$ cat config.mk
export PLATFORM = asap7
export DESIGN_NAME = pci_bus_arbiter
export DESIGN_NICKNAME = d
export VERILOG_FILES = /design/src/rtl/pci_pkg.sv /design/src/rtl/pci_rr_pick.sv /design/src/rtl/pci_bus_arbiter.sv
export SDC_FILE = /design/constraint.sdc
export NUM_CORES = 1
export LEC_CHECK = 0
export BUFFER_PORTS_ARGS = -buffer_cell BUFx2_ASAP7_75t_R
export CAP_MARGIN = 10
export CORE_ASPECT_RATIO = 1.1
export CORE_MARGIN = 1
export CORE_UTILIZATION = 33
export CORNER = TC
export CTS_CLUSTER_SIZE = 25
export DETAILED_ROUTE_END_ITERATION = 8
export PLACE_DENSITY_LB_ADDON = 0.25
export REMOVE_ABC_BUFFERS = 1
export SLEW_MARGIN = 5
export SYNTH_ARGS = -nofsm -noshare
export SYNTH_HDL_FRONTEND = slang
export SYNTH_SLANG_ARGS = --single-unit
$ cat constraint.sdc
# times in ps, capacitances in fF
create_clock -name clk -period 285 [get_ports clk]
set_input_delay 14.25 -clock clk [delete_from_list [all_inputs] [get_ports clk]]
set_output_delay 14.25 -clock clk [all_outputs]
set_load 5 [all_outputs]
$ cat src/rtl/pci_pkg.sv
// pci_pkg: shared definitions for the PCI bus arbiter codebase slice.
//   - arb_state_e : arbiter FSM states (IDLE, GRANT, BUSY)
//   - DEV_ADDR_*  : device address constants already in use on the bus
//   - CBE_*       : C/BE command encodings used by bus agents
package pci_pkg;

    typedef enum logic [1:0] {
        ST_IDLE  = 2'd0,
        ST_GRANT = 2'd1,
        ST_BUSY  = 2'd2
    } arb_state_e;

    localparam logic [7:0] DEV_ADDR_A = 8'hAD;
    localparam logic [7:0] DEV_ADDR_B = 8'hBD;
    localparam logic [7:0] DEV_ADDR_C = 8'hCD;

    localparam logic [3:0] CBE_WRITE = 4'b0100;
    localparam logic [3:0] CBE_READ  = 4'b0001;

endpackage

$ cat src/rtl/pci_rr_pick.sv
// pci_rr_pick: combinational round-robin selector.
// Ports:
//   req_i    [N_DEV]  active-high request vector
//   ptr_i    [log2]   index of the last owner (lowest priority)
//   winner_o [log2]   first requester scanning ptr+1, ptr+2, ... mod N_DEV
//   any_o             high when at least one request is present
module pci_rr_pick #(
    parameter int N_DEV = 3
) (
    input  logic [N_DEV-1:0]         req_i,
    input  logic [$clog2(N_DEV)-1:0] ptr_i,
    output logic [$clog2(N_DEV)-1:0] winner_o,
    output logic                     any_o
);
    localparam int PW = $clog2(N_DEV);

    int            idx;
    logic [PW-1:0] idx_w;

    // Scan from the farthest position back to the nearest; the last hit
    // written is the nearest requester after ptr, which is the winner.
    always_comb begin
        winner_o = '0;
        any_o    = |req_i;
        idx      = 0;
        idx_w    = '0;
        for (int i = N_DEV; i >= 1; i--) begin
            idx = int'(ptr_i) + i;
            if (idx >= N_DEV) begin
                idx = idx - N_DEV;
            end
            idx_w = PW'(idx);
            if (req_i[idx_w]) begin
                winner_o = idx_w;
            end
        end
    end

endmodule

$ cat src/rtl/pci_bus_arbiter.sv
// pci_bus_arbiter: central round-robin arbiter for a shared PCI bus.
// Ports:
//   clk, rst      bus clock, synchronous active-high reset
//   REQ  [N_DEV]  active-low requests from the devices
//   FRAME, IRDY   active-low bus activity, sensed only
//   GNT  [N_DEV]  active-low registered grants, at most one low
//   owner         index of the current or last bus owner
//   owner_vld     high while the owner's transaction is in progress
//   dbg_state_o   current FSM state, for observation only
// Build option: define PCI_ARB_PARK_EN to park the bus on the last owner
// while nobody is requesting.
//
// Handshake: a device requests by holding REQ low; it may start a
// transaction only while its GNT is low and the bus is idle. Dropping REQ
// before FRAME is seen withdraws the request; an unused grant is revoked
// after GNT_TIMEOUT cycles. Once FRAME is seen the transaction runs to the
// next idle-bus sample, even if GNT is taken away for a waiting device.
module pci_bus_arbiter
    import pci_pkg::*;
#(
    parameter int N_DEV       = 3,
    parameter int GNT_TIMEOUT = 16
) (
    input  logic                     clk,
    input  logic                     rst,
    input  logic [N_DEV-1:0]         REQ,
    input  logic                     FRAME,
    input  logic                     IRDY,
    output logic [N_DEV-1:0]         GNT,
    output logic [$clog2(N_DEV)-1:0] owner,
    output logic                     owner_vld,
    output arb_state_e               dbg_state_o
);
    localparam int               PW        = $clog2(N_DEV);
    localparam logic [N_DEV-1:0] ONE       = {{(N_DEV-1){1'b0}}, 1'b1};
    localparam logic [7:0]       TCNT_LAST = 8'(GNT_TIMEOUT - 1);

    arb_state_e       state_q;
    logic [N_DEV-1:0] gnt_q;
    logic [PW-1:0]    ptr_q;
    logic [PW-1:0]    w_q;
    logic [PW-1:0]    owner_q;
    logic [7:0]       tcnt_q;
    logic [7:0]       tcnt_d;
    logic             owner_vld_q;

    logic [N_DEV-1:0] req_act;
    logic             bus_idle;
    logic [PW-1:0]    pick_w;
    logic             pick_any;
    logic [N_DEV-1:0] pick_gnt;
    logic [N_DEV-1:0] w_mask;
    logic             others_req;
    logic             w_req;

    assign req_act    = ~REQ;
    assign bus_idle   = FRAME & IRDY;
    assign pick_gnt   = ~(ONE << pick_w);
    assign w_mask     = ONE << w_q;
    assign others_req = |(req_act & ~w_mask);
    assign w_req      = req_act[w_q];
    assign tcnt_d     = tcnt_q + 8'd1;

    pci_rr_pick #(
        .N_DEV (N_DEV)
    ) u_pick (
        .req_i    (req_act),
        .ptr_i    (ptr_q),
        .winner_o (pick_w),
        .any_o    (pick_any)
    );

`ifdef PCI_ARB_PARK_EN
    logic             parked_q;
    logic [N_DEV-1:0] park_gnt;
    assign park_gnt = ~(ONE << owner_q);
`endif

    always_ff @(posedge clk) begin
        if (rst) begin
            state_q     <= ST_IDLE;
            gnt_q       <= '1;
            ptr_q       <= PW'(N_DEV - 1);
            w_q         <= '0;
            owner_q     <= '0;
            tcnt_q      <= '0;
            owner_vld_q <= 1'b0;
`ifdef PCI_ARB_PARK_EN
            parked_q    <= 1'b0;
`endif
        end else begin
            case (state_q)
                ST_IDLE: begin
`ifdef PCI_ARB_PARK_EN
                    if (parked_q && !FRAME) begin
                        // Parked owner started a transaction: GNT stays low.
                        state_q     <= ST_BUSY;
                        w_q         <= owner_q;
                        owner_vld_q <= 1'b1;
                        parked_q    <= 1'b0;
                    end else if (parked_q && pick_any) begin
                        // Release the parked grant for one all-high cycle
                        // so grants to different devices never overlap.
                        gnt_q    <= '1;
                        parked_q <= 1'b0;
                    end else if (!pick_any) begin
                        gnt_q    <= park_gnt;
                        parked_q <= 1'b1;
                    end else if (bus_idle) begin
                        state_q <= ST_GRANT;
                        w_q     <= pick_w;
                        gnt_q   <= pick_gnt;
                        tcnt_q  <= '0;
                    end else begin
                        gnt_q <= '1;
                    end
`else
                    if (pick_any && bus_idle) begin
                        state_q <= ST_GRANT;
                        w_q     <= pick_w;
                        gnt_q   <= pick_gnt;
                        tcnt_q  <= '0;
                    end else begin
                        gnt_q <= '1;
                    end
`endif
                end
                ST_GRANT: begin
                    tcnt_q <= tcnt_d;
                    // FRAME takes priority over a withdrawn request or timeout.
                    if (!FRAME) begin
                        state_q     <= ST_BUSY;
                        owner_q     <= w_q;
                        owner_vld_q <= 1'b1;
                    end else if (!w_req) begin
                        state_q <= ST_IDLE;
                        gnt_q   <= '1;
                    end else if (tcnt_q == TCNT_LAST) begin
                        // Timed-out device drops to lowest priority.
                        state_q <= ST_IDLE;
                        gnt_q   <= '1;
                        ptr_q   <= w_q;
                    end
                end
                ST_BUSY: begin
                    if (bus_idle) begin
                        state_q     <= ST_IDLE;
                        ptr_q       <= w_q;
                        owner_vld_q <= 1'b0;
                        gnt_q       <= '1;
                    end else if (others_req) begin
                        // Early release lets the next owner be picked as
                        // soon as the bus goes idle; never re-asserted here.
                        gnt_q <= '1;
                    end
                end
                default: begin
                    state_q <= ST_IDLE;
                    gnt_q   <= '1;
                end
            endcase
        end
    end

    assign GNT         = gnt_q;
    assign owner       = owner_q;
    assign owner_vld   = owner_vld_q;
    assign dbg_state_o = state_q;

endmodule
# == Word-level counts from Yosys, hierarchy flattened ==
# Cells that the tools add are included.
# op_classes
mux,37
eq_ne,12
n_shift,2
order_cmp,7
addsub,7
bitwise,6
n_reduce_logical,13
# ops
operator,n
$mux 2,15
$mux 3,6
$pmux 8 s2,1
$lt 2x3->1 const B,4
$ne 2x2->1 const B,6
$ge 3x2->1 const B,3
$not 3->3,3
$pmux 3 s3,1
$reduce_and 3->1,3
$add 8x1->8 const B,1
$bmux 1 s2,4
$eq 8x4->1 const B,1
$mux 8,1
$add 2x2->3 const B,2
$mux 1,6
$ne 3x3->1 const B,2
$pmux 2 s3,1
$reduce_and 2->1,3
$reduce_or 3->1,2
$shl 1x2->3 const A,2
$sub 2x1->2 const B,3
$reduce_and 5->1,1
$ne 4x4->1 const B,1
$pmux 2 s2,1
10 further kinds,11
# word_totals
elab_cells,91
regBits,20

# == Logic depth before layout (Yosys ltp) ==
# Gate-level depths: netlist of run 1.
# logic_depth
word_depth,12
mapped_depth,6

# == By module ==
# From an unflattened synthesis of run 1, not the netlist that was laid out.
# hier_totals
cells_unflattened,135
area_unflattened_um2,16.184
# by_module_without_submodules
mod,instances,cells_per_inst,area_each_um2
pci_bus_arbiter,1,126,15.251
pci_rr_pick,1,9,0.933

# == Least setup slack after synthesis of run 1 ==
# Ideal clock, no wire load.
# synth_path
path_kind,reg-to-reg
from,register tcnt_q[2]
to,register ptr_q[0]
path_slack_ps,51.3
arrival_ps,213.6
path_stages_with_launch,6
n_path_buf,0
synth_period_minus_slack_ps,233.7
path_cell_list,DFFHQNx1 -> OR4x2 -> NOR3x1 -> OA211x2 -> OR3x1 -> AND3x2
# synth_between
elab_chain_cells,3
# synth_rtl
item,line,rtl
from (decl),pci_bus_arbiter.sv:43,logic [7:0] tcnt_q;
from (signal assigned),pci_bus_arbiter.sv:129,tcnt_q <= tcnt_d;
$eq 8x4->1,pci_bus_arbiter.sv:138,end else if (tcnt_q == TCNT_LAST) begin
$ne 2x2->1 (no source line),--,
$reduce_and 5->1 (no source line),--,
to (signal assigned),pci_bus_arbiter.sv:83,ptr_q <= PW'(N_DEV - 1);
to (signal assigned),pci_bus_arbiter.sv:142,ptr_q <= w_q;
to (signal assigned),pci_bus_arbiter.sv:148,ptr_q <= w_q;
to (decl),pci_bus_arbiter.sv:40,logic [PW-1:0] ptr_q;
# Every way passes these cells.
# A chain may end at the register's enable or synchronous reset.

# == Worst setup path after layout of run 1 ==
# Same ends and word-level chain as after synthesis.

==> flow_summary.html, run 1 <==
<table>
<tr><th>Metric</th><th>Value</th></tr>
<tr><th colspan="2">Yosys</th></tr>
<tr><td>Adder-Cell Fraction of Synth Area</td><td>0</td></tr>
<tr><td>Number of instances in the synthesized netlist</td><td>between 100 and 150</td></tr>
<tr><td>Mean instance size in the synthesized netlist</td><td>between 0.1 and 0.15 um^2</td></tr>
<tr><td>Most common flop cell mapped by yosys</td><td>DFFHQNx1</td></tr>
<tr><td>Fraction of the mapped netlist area in compound gates</td><td>0.304</td></tr>
<tr><td>Proportion of register bits with asynchronous set or reset after synthesis</td><td>0</td></tr>
<tr><td>Xor and xnor area share after synthesis</td><td>0</td></tr>
<tr><td>Most frequent cells after synthesis</td><td>INVx1, DFFHQNx1, NAND2x1</td></tr>
<tr><td>Total number of yosys warnings</td><td>1</td></tr>
<tr><td>Largest area contributor in the netlist</td><td>DFFHQNx1</td></tr>
<tr><td>Count of cell types in the netlist</td><td>32</td></tr>
<tr><td>Mapped Area</td><td>17.5 um^2</td></tr>
<tr><td>Dominant combinational cell family by area after synthesis</td><td>compound AO/OA/AOI/OAI gates</td></tr>
<tr><td>Count of state elements after synthesis</td><td>20</td></tr>
<tr><td>Cell types with the largest area share after synthesis</td><td>DFFHQNx1, NAND2x1, OR3x1</td></tr>
<tr><td>Most frequently used cell type in the post-synthesis netlist</td><td>INVx1</td></tr>
<tr><td>Simple-gate share of the synthesized area</td><td>0.264</td></tr>
<tr><td>Post-synth top area share</td><td>0.334</td></tr>
<tr><td>Sequential area share after synthesis</td><td>0.334</td></tr>
<tr><th colspan="2">Detailed routing</th></tr>
<tr><td>Antenna Violating Nets Remaining</td><td>0</td></tr>
<tr><td>DRC violation count after routing</td><td>0</td></tr>
<tr><td>Total detailed-routing wirelength</td><td>between 300 and 400 um</td></tr>
<tr><td>Average wire per cell in the routed design</td><td>about 1.5 um</td></tr>
<tr><td>First-pass iteration count of the detailed router</td><td>2</td></tr>
<tr><td>Overall via count from detail_route</td><td>roughly 1200</td></tr>
<tr><td>Number of DRC violations after detailed-routing iteration 0</td><td>9</td></tr>
<tr><td>Drt via density</td><td>around 6</td></tr>
<tr><th colspan="2">Die</th></tr>
<tr><td>Initial standard-cell utilization of the core</td><td>0.347</td></tr>
<tr><td>Die area</td><td>roughly 86 um^2</td></tr>
<tr><td>Top Ports</td><td>15</td></tr>
<tr><td>Standard-cell rows</td><td>27</td></tr>
<tr><td>Floorplan die width</td><td>around 8.9 um</td></tr>
<tr><td>Core area</td><td>~50 um^2</td></tr>
<tr><td>Die span in y</td><td>between 9 and 10 um</td></tr>
<tr><th colspan="2">Placement</th></tr>
<tr><td>DP Area</td><td>19.7 um^2</td></tr>
<tr><td>Buffers on Ports</td><td>14</td></tr>
<tr><td>Number of placed instances with taps included</td><td>about 210</td></tr>
<tr><td>Worst setup slack before clock tree synthesis</td><td>roughly 45 ps</td></tr>
<tr><td>Final HPWL from detailed placement</td><td>244 um</td></tr>
<tr><td>Routability congestion estimate from global placement</td><td>~0.50</td></tr>
<tr><th colspan="2">CTS</th></tr>
<tr><td>Post-CTS Resized</td><td>0</td></tr>
<tr><td>Number of hold buffers added after cts</td><td>1</td></tr>
<tr><td>Root cell of the clock tree</td><td>BUFx2</td></tr>
<tr><td>Clock tree from TritonCTS</td><td>built</td></tr>
<tr><td>H-tree depth</td><td>1</td></tr>
<tr><td>Sink count of the clock tree</td><td>20</td></tr>
<tr><td>Number of buffers on the longest clock path</td><td>2</td></tr>
<tr><td>Clock Latency Late Sink</td><td>between 40 and 50 ps</td></tr>
<tr><td>Clock slew at the register clock pins of the worst setup and hold paths</td><td>roughly 35 ps</td></tr>
<tr><td>Count of buffers added by post-CTS timing repair for setup</td><td>0</td></tr>
<tr><td>CTS Buf Count</td><td>3</td></tr>
<tr><th colspan="2">Hold path</th></tr>
<tr><td>Path category of the worst min-delay check</td><td>input pin to flip-flop</td></tr>
<tr><td>Startpoint of the worst hold path</td><td>rst</td></tr>
<tr><th colspan="2">Global route</th></tr>
<tr><td>Total Routing Usage GR</td><td>0.0491</td></tr>
<tr><td>First-pass GRT wire length</td><td>528 um</td></tr>
<tr><td>Number of global-route vias before repair</td><td>between 1000 and 1500</td></tr>
<tr><td>Pin count of the biggest net entering global routing</td><td>13</td></tr>
<tr><td>GRT overflow</td><td>0</td></tr>
<tr><th colspan="2">STA</th></tr>
<tr><td>Final number of setup-violating endpoints</td><td>0</td></tr>
<tr><td>Headroom to the max-slew limit</td><td>0.714</td></tr>
<tr><td>Worst Setup Slack, final</td><td>41.6 ps</td></tr>
<tr><td>Final hold slack</td><td>between 10 and 15 ps</td></tr>
<tr><td>Final Hold Viols</td><td>0</td></tr>
<tr><td>Worst Clk Skew</td><td>~3.6 ps</td></tr>
<tr><td>Max frequency</td><td>4.11 GHz</td></tr>
<tr><td>Setup Total Neg Slack</td><td>0 ps</td></tr>
<tr><td>Final max-slew violation count</td><td>0</td></tr>
<tr><td>Slew at the pin with the worst max-slew slack</td><td>about 92 ps</td></tr>
<tr><td>RSZ-0062 raised after global routing</td><td>false</td></tr>
<tr><td>Final period util</td><td>0.854</td></tr>
<tr><td>Min Clock Period, post-route</td><td>between 200 and 250 ps</td></tr>
<tr><th colspan="2">Layout</th></tr>
<tr><td>Share of cells above drive strength 1</td><td>0.342</td></tr>
<tr><td>Total inserted antenna cells</td><td>0</td></tr>
<tr><td>Cell Count, Final, Fillers Out</td><td>around 210</td></tr>
<tr><td>Filler instances</td><td>270</td></tr>
<tr><td>Number of nets in the finished design</td><td>about 170</td></tr>
<tr><td>Post-route cell area</td><td>~20 um^2</td></tr>
<tr><td>Area growth, synth to finish</td><td>14.3%</td></tr>
<tr><td>Utilization after layout</td><td>0.396</td></tr>
<tr><th colspan="2">Worst setup path</th></tr>
<tr><td>Critical path class</td><td>flip-flop to flip-flop</td></tr>
<tr><td>Data arrival time of the critical path</td><td>279 ps</td></tr>
<tr><td>Crit. Startpoint</td><td>tcnt_q[2]</td></tr>
<tr><td>Kind of launch point of the worst setup path</td><td>flip-flop</td></tr>
<tr><td>Critical Path, Cell by Cell</td><td>OR4x2 &gt; NOR3x1 &gt; OA211x2 &gt; OR3x1 &gt; AND3x2</td></tr>
<tr><td>Largest fanout of any net on the critical path</td><td>5</td></tr>
<tr><td>Kind of end point of the critical path</td><td>flip-flop</td></tr>
<tr><td>Data required time at the worst endpoint</td><td>~320 ps</td></tr>
<tr><td>Critical register-to-register path startpoint</td><td>tcnt_q[2]</td></tr>
<tr><td>Biggest cell delay along the critical path</td><td>about 74 ps</td></tr>
<tr><td>Slowest-stage cell, CP</td><td>DFFHQNx1</td></tr>
<tr><th colspan="2">Run status</th></tr>
<tr><td>Result of the run</td><td>complete, no violations</td></tr>
<tr><th colspan="2">Power</th></tr>
<tr><td>Peak supply drop</td><td>~0.0019 V</td></tr>
<tr><td>Areal power density over the cells</td><td>7460 nW/um^2</td></tr>
<tr><td>Total power consumption of the routed design</td><td>between 100 and 150 uW</td></tr>
<tr><td>P_leak</td><td>roughly 18 nW</td></tr>
<tr><th colspan="2">Flow run</th></tr>
<tr><td>Max Cap Violations</td><td>0</td></tr>
</table>
-- flip-flops by register name (all words and copies together), names as in the netlist --
| register | flops |
|---|---|
| GNT | 3 |
| owner_vld | 1 |
| dbg_state_o | 2 |
| tcnt_q | 8 |
| w_q | 2 |
| ptr_q | 2 |
| owner | 2 |
-- worst paths after layout --
kind | to | slack (ps) | depth (start not counted)
max | ptr_q[0] | 42 | 5
min | tcnt_q[7] | 10 | 3
max reg2reg | ptr_q[0] | 42 | 5
min reg2reg | tcnt_q[6] | 69 | 1
-- critical path: cells and delay by family, from the launching register on --
| kind | cells | cell delay, ps |
|---|---|---|
| simple gates | 4 | 122 |
| compound gates | 1 | 35 |
| flops | 1 | 74 |
-- power by group --
group	internal [mW]	switching, mW	leakage, nW
registers	0.0848	0.00188	4.37
logic	0.0106	0.0151	13.2
clock network	0.0110	0.0256	0.205
total	0.106	0.0425	17.8
-- cell type report --
type | instances | area (um^2) | area share
tap | 54 | 1.57 | 0.0788
multi-input combinational | 94 | 9.93 | 0.497
timing repair buffer | 17 | 1.27 | 0.0635
sequential | 20 | 5.83 | 0.292
inverter | 24 | 1.15 | 0.0577
clock buffer | 3 | 0.219 | 0.0109
-- cell usage in the layout (no fill, tap or decap), types with 5 or more instances in the layout --
cell and n:
INVx1 21, DFFHQNx1 20, BUFx2 18, NAND2x1 15
OR3x1 12, AO21x1 10, AOI21x1 8, OA211x2 7
OA21x2 6, AND2x2 5, OAI21x1 5
-- cells by family (layout without fill, tap and decap cells) --
| family | count (synthesis) | after routing |
|---|---|---|
| and+or+nand+nor | 49 | 49 |
| AOI/OAI and AO/OA | 45 | 45 |
| buffers and inverters | 29 | 44 |
| DFF | 20 | 20 |
-- metal layers --
metal	wire [um]	global-route usage	vias to the layer above
M7	0	0	-
M6	0	0	0
M5	8	0.0154	0
M4	22	0.0204	7
M3	155	0.0989	39
M2	131	0.104	676
M1	-	-	521
No activity file was read; power rests on OpenSTA's default activity.
==> inputs of run 2 (changes only) <==
--- a/config.mk
+++ b/config.mk
@@ -9,7 +9,7 @@
 export CAP_MARGIN = 10
 export CORE_ASPECT_RATIO = 1.1
 export CORE_MARGIN = 1
-export CORE_UTILIZATION = 33
+export CORE_UTILIZATION = 37
 export CORNER = TC
 export CTS_CLUSTER_SIZE = 25
 export DETAILED_ROUTE_END_ITERATION = 8
==> run 2 against run 1 <==
Against the previous run:
- clock skew increased by 0.12 ps
- routed wire length fell by 0.94%
- core utilization rose by 4.4 points
- sequential share of layout area is 0.085 points lower
- clock power is 20% higher
- critical path depth did not move
==> flow_summary.html, run 2 (same netlist as run 1, synthesis figures left out) <==
<table>
<tr><th>Metric</th><th>Value</th></tr>
<tr><th colspan="2">CTS</th></tr>
<tr><td>Sink count of the clock tree</td><td>20</td></tr>
<tr><td>Count of buffers added by post-CTS timing repair for setup</td><td>0</td></tr>
<tr><td>H-tree depth</td><td>1</td></tr>
<tr><td>CTS Buf Count</td><td>3</td></tr>
<tr><td>Clock slew at the register clock pins of the worst setup and hold paths</td><td>36 ps</td></tr>
<tr><td>Number of buffers on the longest clock path</td><td>2</td></tr>
<tr><td>Root cell of the clock tree</td><td>BUFx2</td></tr>
<tr><td>Clock Latency Late Sink</td><td>47 ps</td></tr>
<tr><td>Clock tree from TritonCTS</td><td>built</td></tr>
<tr><th colspan="2">STA</th></tr>
<tr><td>Max frequency</td><td>around 4.2 GHz</td></tr>
<tr><td>Min Clock Period, post-route</td><td>240 ps</td></tr>
<tr><td>Final number of setup-violating endpoints</td><td>0</td></tr>
<tr><td>Final Hold Viols</td><td>0</td></tr>
<tr><td>Final max-slew violation count</td><td>0</td></tr>
<tr><td>Headroom to the max-slew limit</td><td>0.712</td></tr>
<tr><td>RSZ-0062 raised after global routing</td><td>false</td></tr>
<tr><td>Setup Total Neg Slack</td><td>0 ps</td></tr>
<tr><td>Worst Clk Skew</td><td>3.75 ps</td></tr>
<tr><td>Final period util</td><td>0.842</td></tr>
<tr><td>Final hold slack</td><td>between 10 and 15 ps</td></tr>
<tr><td>Slew at the pin with the worst max-slew slack</td><td>around 90 ps</td></tr>
<tr><td>Worst Setup Slack, final</td><td>approximately 45 ps</td></tr>
<tr><th colspan="2">Placement</th></tr>
<tr><td>Buffers on Ports</td><td>14</td></tr>
<tr><td>Routability congestion estimate from global placement</td><td>about 0.5</td></tr>
<tr><td>Number of placed instances with taps included</td><td>206</td></tr>
<tr><td>DP Area</td><td>between 15 and 20 um^2</td></tr>
<tr><td>Final HPWL from detailed placement</td><td>243 um</td></tr>
<tr><td>Worst setup slack before clock tree synthesis</td><td>approximately 44 ps</td></tr>
<tr><th colspan="2">Layout</th></tr>
<tr><td>Filler instances</td><td>around 240</td></tr>
<tr><td>Number of nets in the finished design</td><td>167</td></tr>
<tr><td>Cell Count, Final, Fillers Out</td><td>211</td></tr>
<tr><td>Area growth, synth to finish</td><td>14.6%</td></tr>
<tr><td>Commonest cells after routing, fill and taps aside</td><td>INVx1, DFFHQNx1, BUFx2</td></tr>
<tr><td>Most frequent standard cell in the layout excluding fill and tap cells</td><td>INVx1</td></tr>
<tr><td>Total inserted antenna cells</td><td>0</td></tr>
<tr><td>Post-route cell area</td><td>about 20 um^2</td></tr>
<tr><td>Number of flip-flops in the largest register</td><td>8</td></tr>
<tr><td>Utilization after layout</td><td>0.440</td></tr>
<tr><td>Share of cells above drive strength 1</td><td>0.346</td></tr>
<tr><td>Biggest register</td><td>tcnt_q</td></tr>
<tr><th colspan="2">Global route</th></tr>
<tr><td>First-pass GRT wire length</td><td>538 um</td></tr>
<tr><td>GRT overflow</td><td>0</td></tr>
<tr><td>Pin count of the biggest net entering global routing</td><td>13</td></tr>
<tr><td>Total Routing Usage GR</td><td>0.0524</td></tr>
<tr><td>Number of global-route vias before repair</td><td>1200</td></tr>
<tr><th colspan="2">Detailed routing</th></tr>
<tr><td>Antenna Violating Nets Remaining</td><td>0</td></tr>
<tr><td>Number of DRC violations after detailed-routing iteration 0</td><td>16</td></tr>
<tr><td>DRC violation count after routing</td><td>0</td></tr>
<tr><td>First-pass iteration count of the detailed router</td><td>2</td></tr>
<tr><td>Total detailed-routing wirelength</td><td>315 um</td></tr>
<tr><td>Drt via density</td><td>~6</td></tr>
<tr><td>Overall via count from detail_route</td><td>~1300</td></tr>
<tr><td>Average wire per cell in the routed design</td><td>about 1.5 um</td></tr>
<tr><th colspan="2">Power</th></tr>
<tr><td>P_leak</td><td>around 18 nW</td></tr>
<tr><td>Peak supply drop</td><td>0.00165 V</td></tr>
<tr><td>Total power consumption of the routed design</td><td>156 uW</td></tr>
<tr><td>Areal power density over the cells</td><td>about 8000 nW/um^2</td></tr>
<tr><th colspan="2">Flow run</th></tr>
<tr><td>Max Cap Violations</td><td>0</td></tr>
<tr><th colspan="2">Worst setup path</th></tr>
<tr><td>Kind of end point of the critical path</td><td>flip-flop</td></tr>
<tr><td>Largest fanout of any net on the critical path</td><td>5</td></tr>
<tr><td>Critical path class</td><td>flip-flop to flip-flop</td></tr>
<tr><td>Data required time at the worst endpoint</td><td>324 ps</td></tr>
<tr><td>Data arrival time of the critical path</td><td>between 200 and 300 ps</td></tr>
<tr><td>Kind of launch point of the worst setup path</td><td>flip-flop</td></tr>
<tr><th colspan="2">Hold path</th></tr>
<tr><td>Path category of the worst min-delay check</td><td>input pin to flip-flop</td></tr>
<tr><th colspan="2">Die</th></tr>
<tr><td>Core area</td><td>45.5 um^2</td></tr>
<tr><td>Die span in y</td><td>slightly above 9 um</td></tr>
<tr><td>Top Ports</td><td>15</td></tr>
<tr><td>Die area</td><td>78.8 um^2</td></tr>
<tr><td>Floorplan die width</td><td>around 8.6 um</td></tr>
<tr><td>Initial standard-cell utilization of the core</td><td>0.384</td></tr>
<tr><td>Standard-cell rows</td><td>26</td></tr>
<tr><th colspan="2">Run status</th></tr>
<tr><td>Result of the run</td><td>complete, no violations</td></tr>
</table>
run 2: cell count changes in the layout (fill, tap and decap cells not counted):
cell    delta
BUFx4f     +1
run 2: worst max-delay path, cell delays in order, from the launching register on:
cell and delay, ps:
DFFHQNx1 74, OR4x2 60, NOR3x1 16, OA211x2 35
OR3x1 19, AND3x2 26
run 2: final cells by class:
type | count | area (um^2) | area share
multi-input combinational | 94 | 9.93 | 0.496
sequential | 20 | 5.83 | 0.291
tap | 52 | 1.52 | 0.0757
timing repair buffer | 17 | 1.27 | 0.0633
inverter | 24 | 1.15 | 0.0575
clock buffer | 4 | 0.335 | 0.0167
run 2: layer usage:
layer,vias up,routed length (um),GRT usage
M7,-,0,0
M6,0,0,0
M5,0,9,0.0150
M4,11,28,0.0224
M3,56,150,0.102
M2,671,126,0.115
M1,522,-,-
run 2: timing repair:
action                                 CTS  global route
endpoints found under the hold margin    7             0
resized for setup                        0             0
hold buffers                             1             0
run 2: path summary, 6_finish.rpt:
check / startpoint / to / slack, ps / cells past startpoint
setup / recovery: tcnt_q[2] / ptr_q[0] / 45 / 5
hold / removal: rst / tcnt_q[7] / 10 / 3
setup reg to reg: tcnt_q[2] / ptr_q[0] / 45 / 5
hold reg to reg: tcnt_q[6] / tcnt_q[6] / 70 / 1
run 2: where the power goes:
| part | internal, mW | switching [mW] |
|---|---|---|
| registers | 0.0848 | 0.00186 |
| logic | 0.0105 | 0.0149 |
| clock network | 0.0173 | 0.0265 |
| total | 0.113 | 0.0433 |
==> inputs of run 3 (changes only) <==
--- a/config.mk
+++ b/config.mk
@@ -5,6 +5,7 @@
 export SDC_FILE = /design/constraint.sdc
 export NUM_CORES = 1
 export LEC_CHECK = 0
+export ABC_AREA = 1
 export BUFFER_PORTS_ARGS = -buffer_cell BUFx2_ASAP7_75t_R
 export CAP_MARGIN = 10
 export CORE_ASPECT_RATIO = 1.1
==> constraint.sdc (replaced) <==
# times in ps, capacitances in fF
create_clock -name clk -period 220 [get_ports clk]
set_input_delay 11 -clock clk [delete_from_list [all_inputs] [get_ports clk]]
set_output_delay 11 -clock clk [all_outputs]
set_load 5 [all_outputs]
==> run 3 against run 2 <==
Against the previous run:
- the flow now finishes with violations (setup timing)
- non-clock buffer count is 31 higher
- die area is 7.3% higher
- cell count up 24%
- clock skew shrank 0.22 ps
- fmax rose by 4.9%
- routed wire length increased by 2.2%
- register-to-register slack worse by 54 ps
- sequential power is 30% higher
- via count is 7.8% higher
- combinational power rose by 130%
- synthesized area increased by 9.5%
- highest routed layer unchanged
==> flow_summary.html, run 3 <==
<table>
<tr><th>Metric</th><th>Value</th></tr>
<tr><th colspan="2">Run status</th></tr>
<tr><td>Result of the run</td><td>finished, violations left</td></tr>
<tr><td>Failing checks</td><td>setup timing</td></tr>
<tr><th colspan="2">Worst setup path</th></tr>
<tr><td>Kind of end point of the critical path</td><td>flip-flop</td></tr>
<tr><td>Kind of launch point of the worst setup path</td><td>flip-flop</td></tr>
<tr><td>Critical path class</td><td>flip-flop to flip-flop</td></tr>
<tr><td>Critical Path, Cell by Cell</td><td>INVx5 &gt; NOR2x2 &gt; NAND2x2 &gt; INVx3 &gt; AOI21x1 &gt; AND2x4 &gt; NAND2x2 &gt; NAND2x2</td></tr>
<tr><td>Data required time at the worst endpoint</td><td>256 ps</td></tr>
<tr><td>Data arrival time of the critical path</td><td>265 ps</td></tr>
<tr><td>Slowest-stage cell, CP</td><td>DFFHQNx1</td></tr>
<tr><td>Biggest cell delay along the critical path</td><td>78 ps</td></tr>
<tr><td>Largest fanout of any net on the critical path</td><td>4</td></tr>
<tr><td>Largest delay contributor family on the critical path</td><td>simple AND/OR/NAND/NOR gates</td></tr>
<tr><td>CP Buf/Inv Count</td><td>2</td></tr>
<tr><td>Most common cell on crit path</td><td>NAND2x2</td></tr>
<tr><th colspan="2">Yosys</th></tr>
<tr><td>Most frequently used cell type in the post-synthesis netlist</td><td>INVx1</td></tr>
<tr><td>Sequential area share after synthesis</td><td>0.305</td></tr>
<tr><td>Number of instances in the synthesized netlist</td><td>roughly 160</td></tr>
<tr><td>Xor and xnor area share after synthesis</td><td>0</td></tr>
<tr><td>Proportion of register bits with asynchronous set or reset after synthesis</td><td>0</td></tr>
<tr><td>Most common flop cell mapped by yosys</td><td>DFFHQNx1</td></tr>
<tr><td>Most frequent cells after synthesis</td><td>INVx1, DFFHQNx1, NAND2x1, NOR2x1</td></tr>
<tr><td>Count of cell types in the netlist</td><td>22</td></tr>
<tr><td>Total number of yosys warnings</td><td>1</td></tr>
<tr><td>Dominant combinational cell family by area after synthesis</td><td>simple AND/OR/NAND/NOR gates</td></tr>
<tr><td>Mapped Area</td><td>between 15 and 20 um^2</td></tr>
<tr><td>Post-synth top area share</td><td>0.305</td></tr>
<tr><td>Mean instance size in the synthesized netlist</td><td>roughly 0.12 um^2</td></tr>
<tr><td>Simple-gate share of the synthesized area</td><td>0.373</td></tr>
<tr><td>Adder-Cell Fraction of Synth Area</td><td>0</td></tr>
<tr><td>Cell types with the largest area share after synthesis</td><td>DFFHQNx1, AOI21x1, NAND2x1</td></tr>
<tr><td>Largest area contributor in the netlist</td><td>DFFHQNx1</td></tr>
<tr><td>Count of state elements after synthesis</td><td>20</td></tr>
<tr><td>Fraction of the mapped netlist area in compound gates</td><td>0.235</td></tr>
<tr><th colspan="2">Die</th></tr>
<tr><td>Standard-cell rows</td><td>27</td></tr>
<tr><td>Top Ports</td><td>15</td></tr>
<tr><td>Die area</td><td>approximately 85 um^2</td></tr>
<tr><td>Floorplan die width</td><td>8.86 um</td></tr>
<tr><td>Initial standard-cell utilization of the core</td><td>0.386</td></tr>
<tr><td>Core area</td><td>49.6 um^2</td></tr>
<tr><td>Die span in y</td><td>9.54 um</td></tr>
<tr><th colspan="2">STA</th></tr>
<tr><td>Final max-slew violation count</td><td>0</td></tr>
<tr><td>Worst Clk Skew</td><td>roughly 3.5 ps</td></tr>
<tr><td>Headroom to the max-slew limit</td><td>0.753</td></tr>
<tr><td>Worst Setup Slack, final</td><td>-8.73 ps</td></tr>
<tr><td>Max frequency</td><td>approximately 4.4 GHz</td></tr>
<tr><td>Final hold slack</td><td>~12 ps</td></tr>
<tr><td>RSZ-0062 raised after global routing</td><td>true</td></tr>
<tr><td>Min Clock Period, post-route</td><td>between 200 and 250 ps</td></tr>
<tr><td>Final period util</td><td>1.04</td></tr>
<tr><td>Setup Total Neg Slack</td><td>-42.5 ps</td></tr>
<tr><td>Final Hold Viols</td><td>0</td></tr>
<tr><td>Slew at the pin with the worst max-slew slack</td><td>78.9 ps</td></tr>
<tr><td>Final number of setup-violating endpoints</td><td>6</td></tr>
<tr><th colspan="2">Layout</th></tr>
<tr><td>Most frequent standard cell in the layout excluding fill and tap cells</td><td>BUFx3</td></tr>
<tr><td>Area growth, synth to finish</td><td>33.1%</td></tr>
<tr><td>Commonest cells after routing, fill and taps aside</td><td>BUFx3, INVx1, DFFHQNx1</td></tr>
<tr><td>Number of flip-flops in the largest register</td><td>8</td></tr>
<tr><td>Biggest register</td><td>tcnt_q</td></tr>
<tr><td>Share of cells above drive strength 1</td><td>0.483</td></tr>
<tr><td>Number of nets in the finished design</td><td>~220</td></tr>
<tr><td>Total inserted antenna cells</td><td>0</td></tr>
<tr><th colspan="2">Flow run</th></tr>
<tr><td>Max Cap Violations</td><td>0</td></tr>
<tr><th colspan="2">Detailed routing</th></tr>
<tr><td>Average wire per cell in the routed design</td><td>1.23 um</td></tr>
<tr><td>First-pass iteration count of the detailed router</td><td>2</td></tr>
<tr><td>DRC violation count after routing</td><td>0</td></tr>
<tr><td>Number of DRC violations after detailed-routing iteration 0</td><td>2</td></tr>
<tr><td>Antenna Violating Nets Remaining</td><td>0</td></tr>
<tr><td>Overall via count from detail_route</td><td>~1400</td></tr>
<tr><td>Drt via density</td><td>between 5 and 6</td></tr>
<tr><td>Total detailed-routing wirelength</td><td>322 um</td></tr>
<tr><th colspan="2">Power</th></tr>
<tr><td>Areal power density over the cells</td><td>8990 nW/um^2</td></tr>
<tr><td>Peak supply drop</td><td>0.00185 V</td></tr>
<tr><td>P_leak</td><td>~26 nW</td></tr>
<tr><th colspan="2">Hold path</th></tr>
<tr><td>Path category of the worst min-delay check</td><td>input pin to flip-flop</td></tr>
<tr><th colspan="2">CTS</th></tr>
<tr><td>CTS Buf Count</td><td>3</td></tr>
<tr><td>Sink count of the clock tree</td><td>20</td></tr>
<tr><td>Clock slew at the register clock pins of the worst setup and hold paths</td><td>between 30 and 40 ps</td></tr>
<tr><td>Clock Latency Late Sink</td><td>between 40 and 50 ps</td></tr>
<tr><td>Clock tree from TritonCTS</td><td>built</td></tr>
<tr><td>H-tree depth</td><td>1</td></tr>
<tr><td>Root cell of the clock tree</td><td>BUFx2</td></tr>
<tr><td>Number of buffers on the longest clock path</td><td>2</td></tr>
<tr><th colspan="2">Global route</th></tr>
<tr><td>GRT overflow</td><td>0</td></tr>
<tr><td>Total Routing Usage GR</td><td>0.0547</td></tr>
<tr><td>Pin count of the biggest net entering global routing</td><td>12</td></tr>
<tr><td>First-pass GRT wire length</td><td>592 um</td></tr>
<tr><td>Number of global-route vias before repair</td><td>1481</td></tr>
<tr><th colspan="2">Placement</th></tr>
<tr><td>Final HPWL from detailed placement</td><td>277 um</td></tr>
<tr><td>Buffers on Ports</td><td>14</td></tr>
<tr><td>Routability congestion estimate from global placement</td><td>between 0.5 and 0.6</td></tr>
</table>
## run 3: changes by cell type after synthesis, sizes merged, moves of 5 or more
cell / previous run / this run
AO21: 10 / 2
OA21: 6 / 15
OA211: 7 / 2
NAND3: 1 / 7
NOR2: 3 / 22
NAND2: 15 / 28
AOI21: 8 / 15
OR3: 12 / 1
## run 3: area by class of cell
class | instances | area, um^2
clock buffers | 4 | 0.335
fillers | 272 | 24.1
inverters | 27 | 1.37
multi-input cells | 108 | 12.2
flip-flops and latches | 20 | 5.83
well taps | 54 | 1.57
repair buffers | 48 | 4.17
## run 3: path summary, 6_finish.rpt
| kind | depth (start not counted) | end | start | slack (ps) |
|---|---|---|---|---|
| setup / recovery | 8 | GNT[1] | dbg_state_o[1] | -9 |
| hold reg to reg | 2 | owner[1] | owner[1] | 66 |
| setup reg to reg | 8 | GNT[1] | dbg_state_o[1] | -9 |
| hold / removal | 5 | dbg_state_o[1] | IRDY | 12 |
## run 3: what timing repair did
| item | in CTS | in global routing |
|---|---|---|
| pin swaps | 10 | 3 |
| hold endpoints to repair | 3 | 0 |
| hold buffers | 1 | 0 |
| setup buffers | 3 | 5 |
| resized for setup | 9 | 5 |
| setup endpoints to repair | 5 | 11 |
## run 3: logic make-up (layout without fill, tap and decap cells)
| logic type | after synthesis | count (layout) |
|---|---|---|
| compound gates | 41 | 41 |
| buf+inv | 29 | 79 |
| flops | 20 | 20 |
| simple gates | 67 | 67 |
## run 3: per-stage QoR
step / setup slack, ps / total power, mW / cell area, um^2 / utilization / cells
2_1_floorplan: -23.1 / 0.154 / 18.9 / - / 155
3_3_place_gp: -11.9 / 0.169 / 23.6 / 0.476 / 248
3_5_place_dp: -16.6 / 0.169 / 23.6 / 0.476 / 248
4_1_cts: -11.9 / 0.227 / 24.9 / 0.501 / 256
5_1_grt: -19.6 / 0.235 / 25.5 / 0.514 / 261
6_report: -8.73 / 0.229 / 25.5 / 0.514 / 261
## run 3: worst register-to-register path: cells and delay by family (launching register included)
family | cells | stage delay, ps
flip-flops | 1 | 78
AND/OR/NAND/NOR | 5 | 95
buffers and inverters | 2 | 27
AO/OA/AOI/OAI | 1 | 18
## run 3: power by group
part / internal (mW) / switching, mW
registers: 0.111 / 0.00221
logic: 0.0250 / 0.0338
clock network: 0.0224 / 0.0346
total: 0.158 / 0.0706
## run 3: layer usage
metal  wire [um]  GRT usage
M7             0          0
M6             0          0
M5             9     0.0181
M3           187      0.133
M2           114     0.0972
M4            11     0.0123
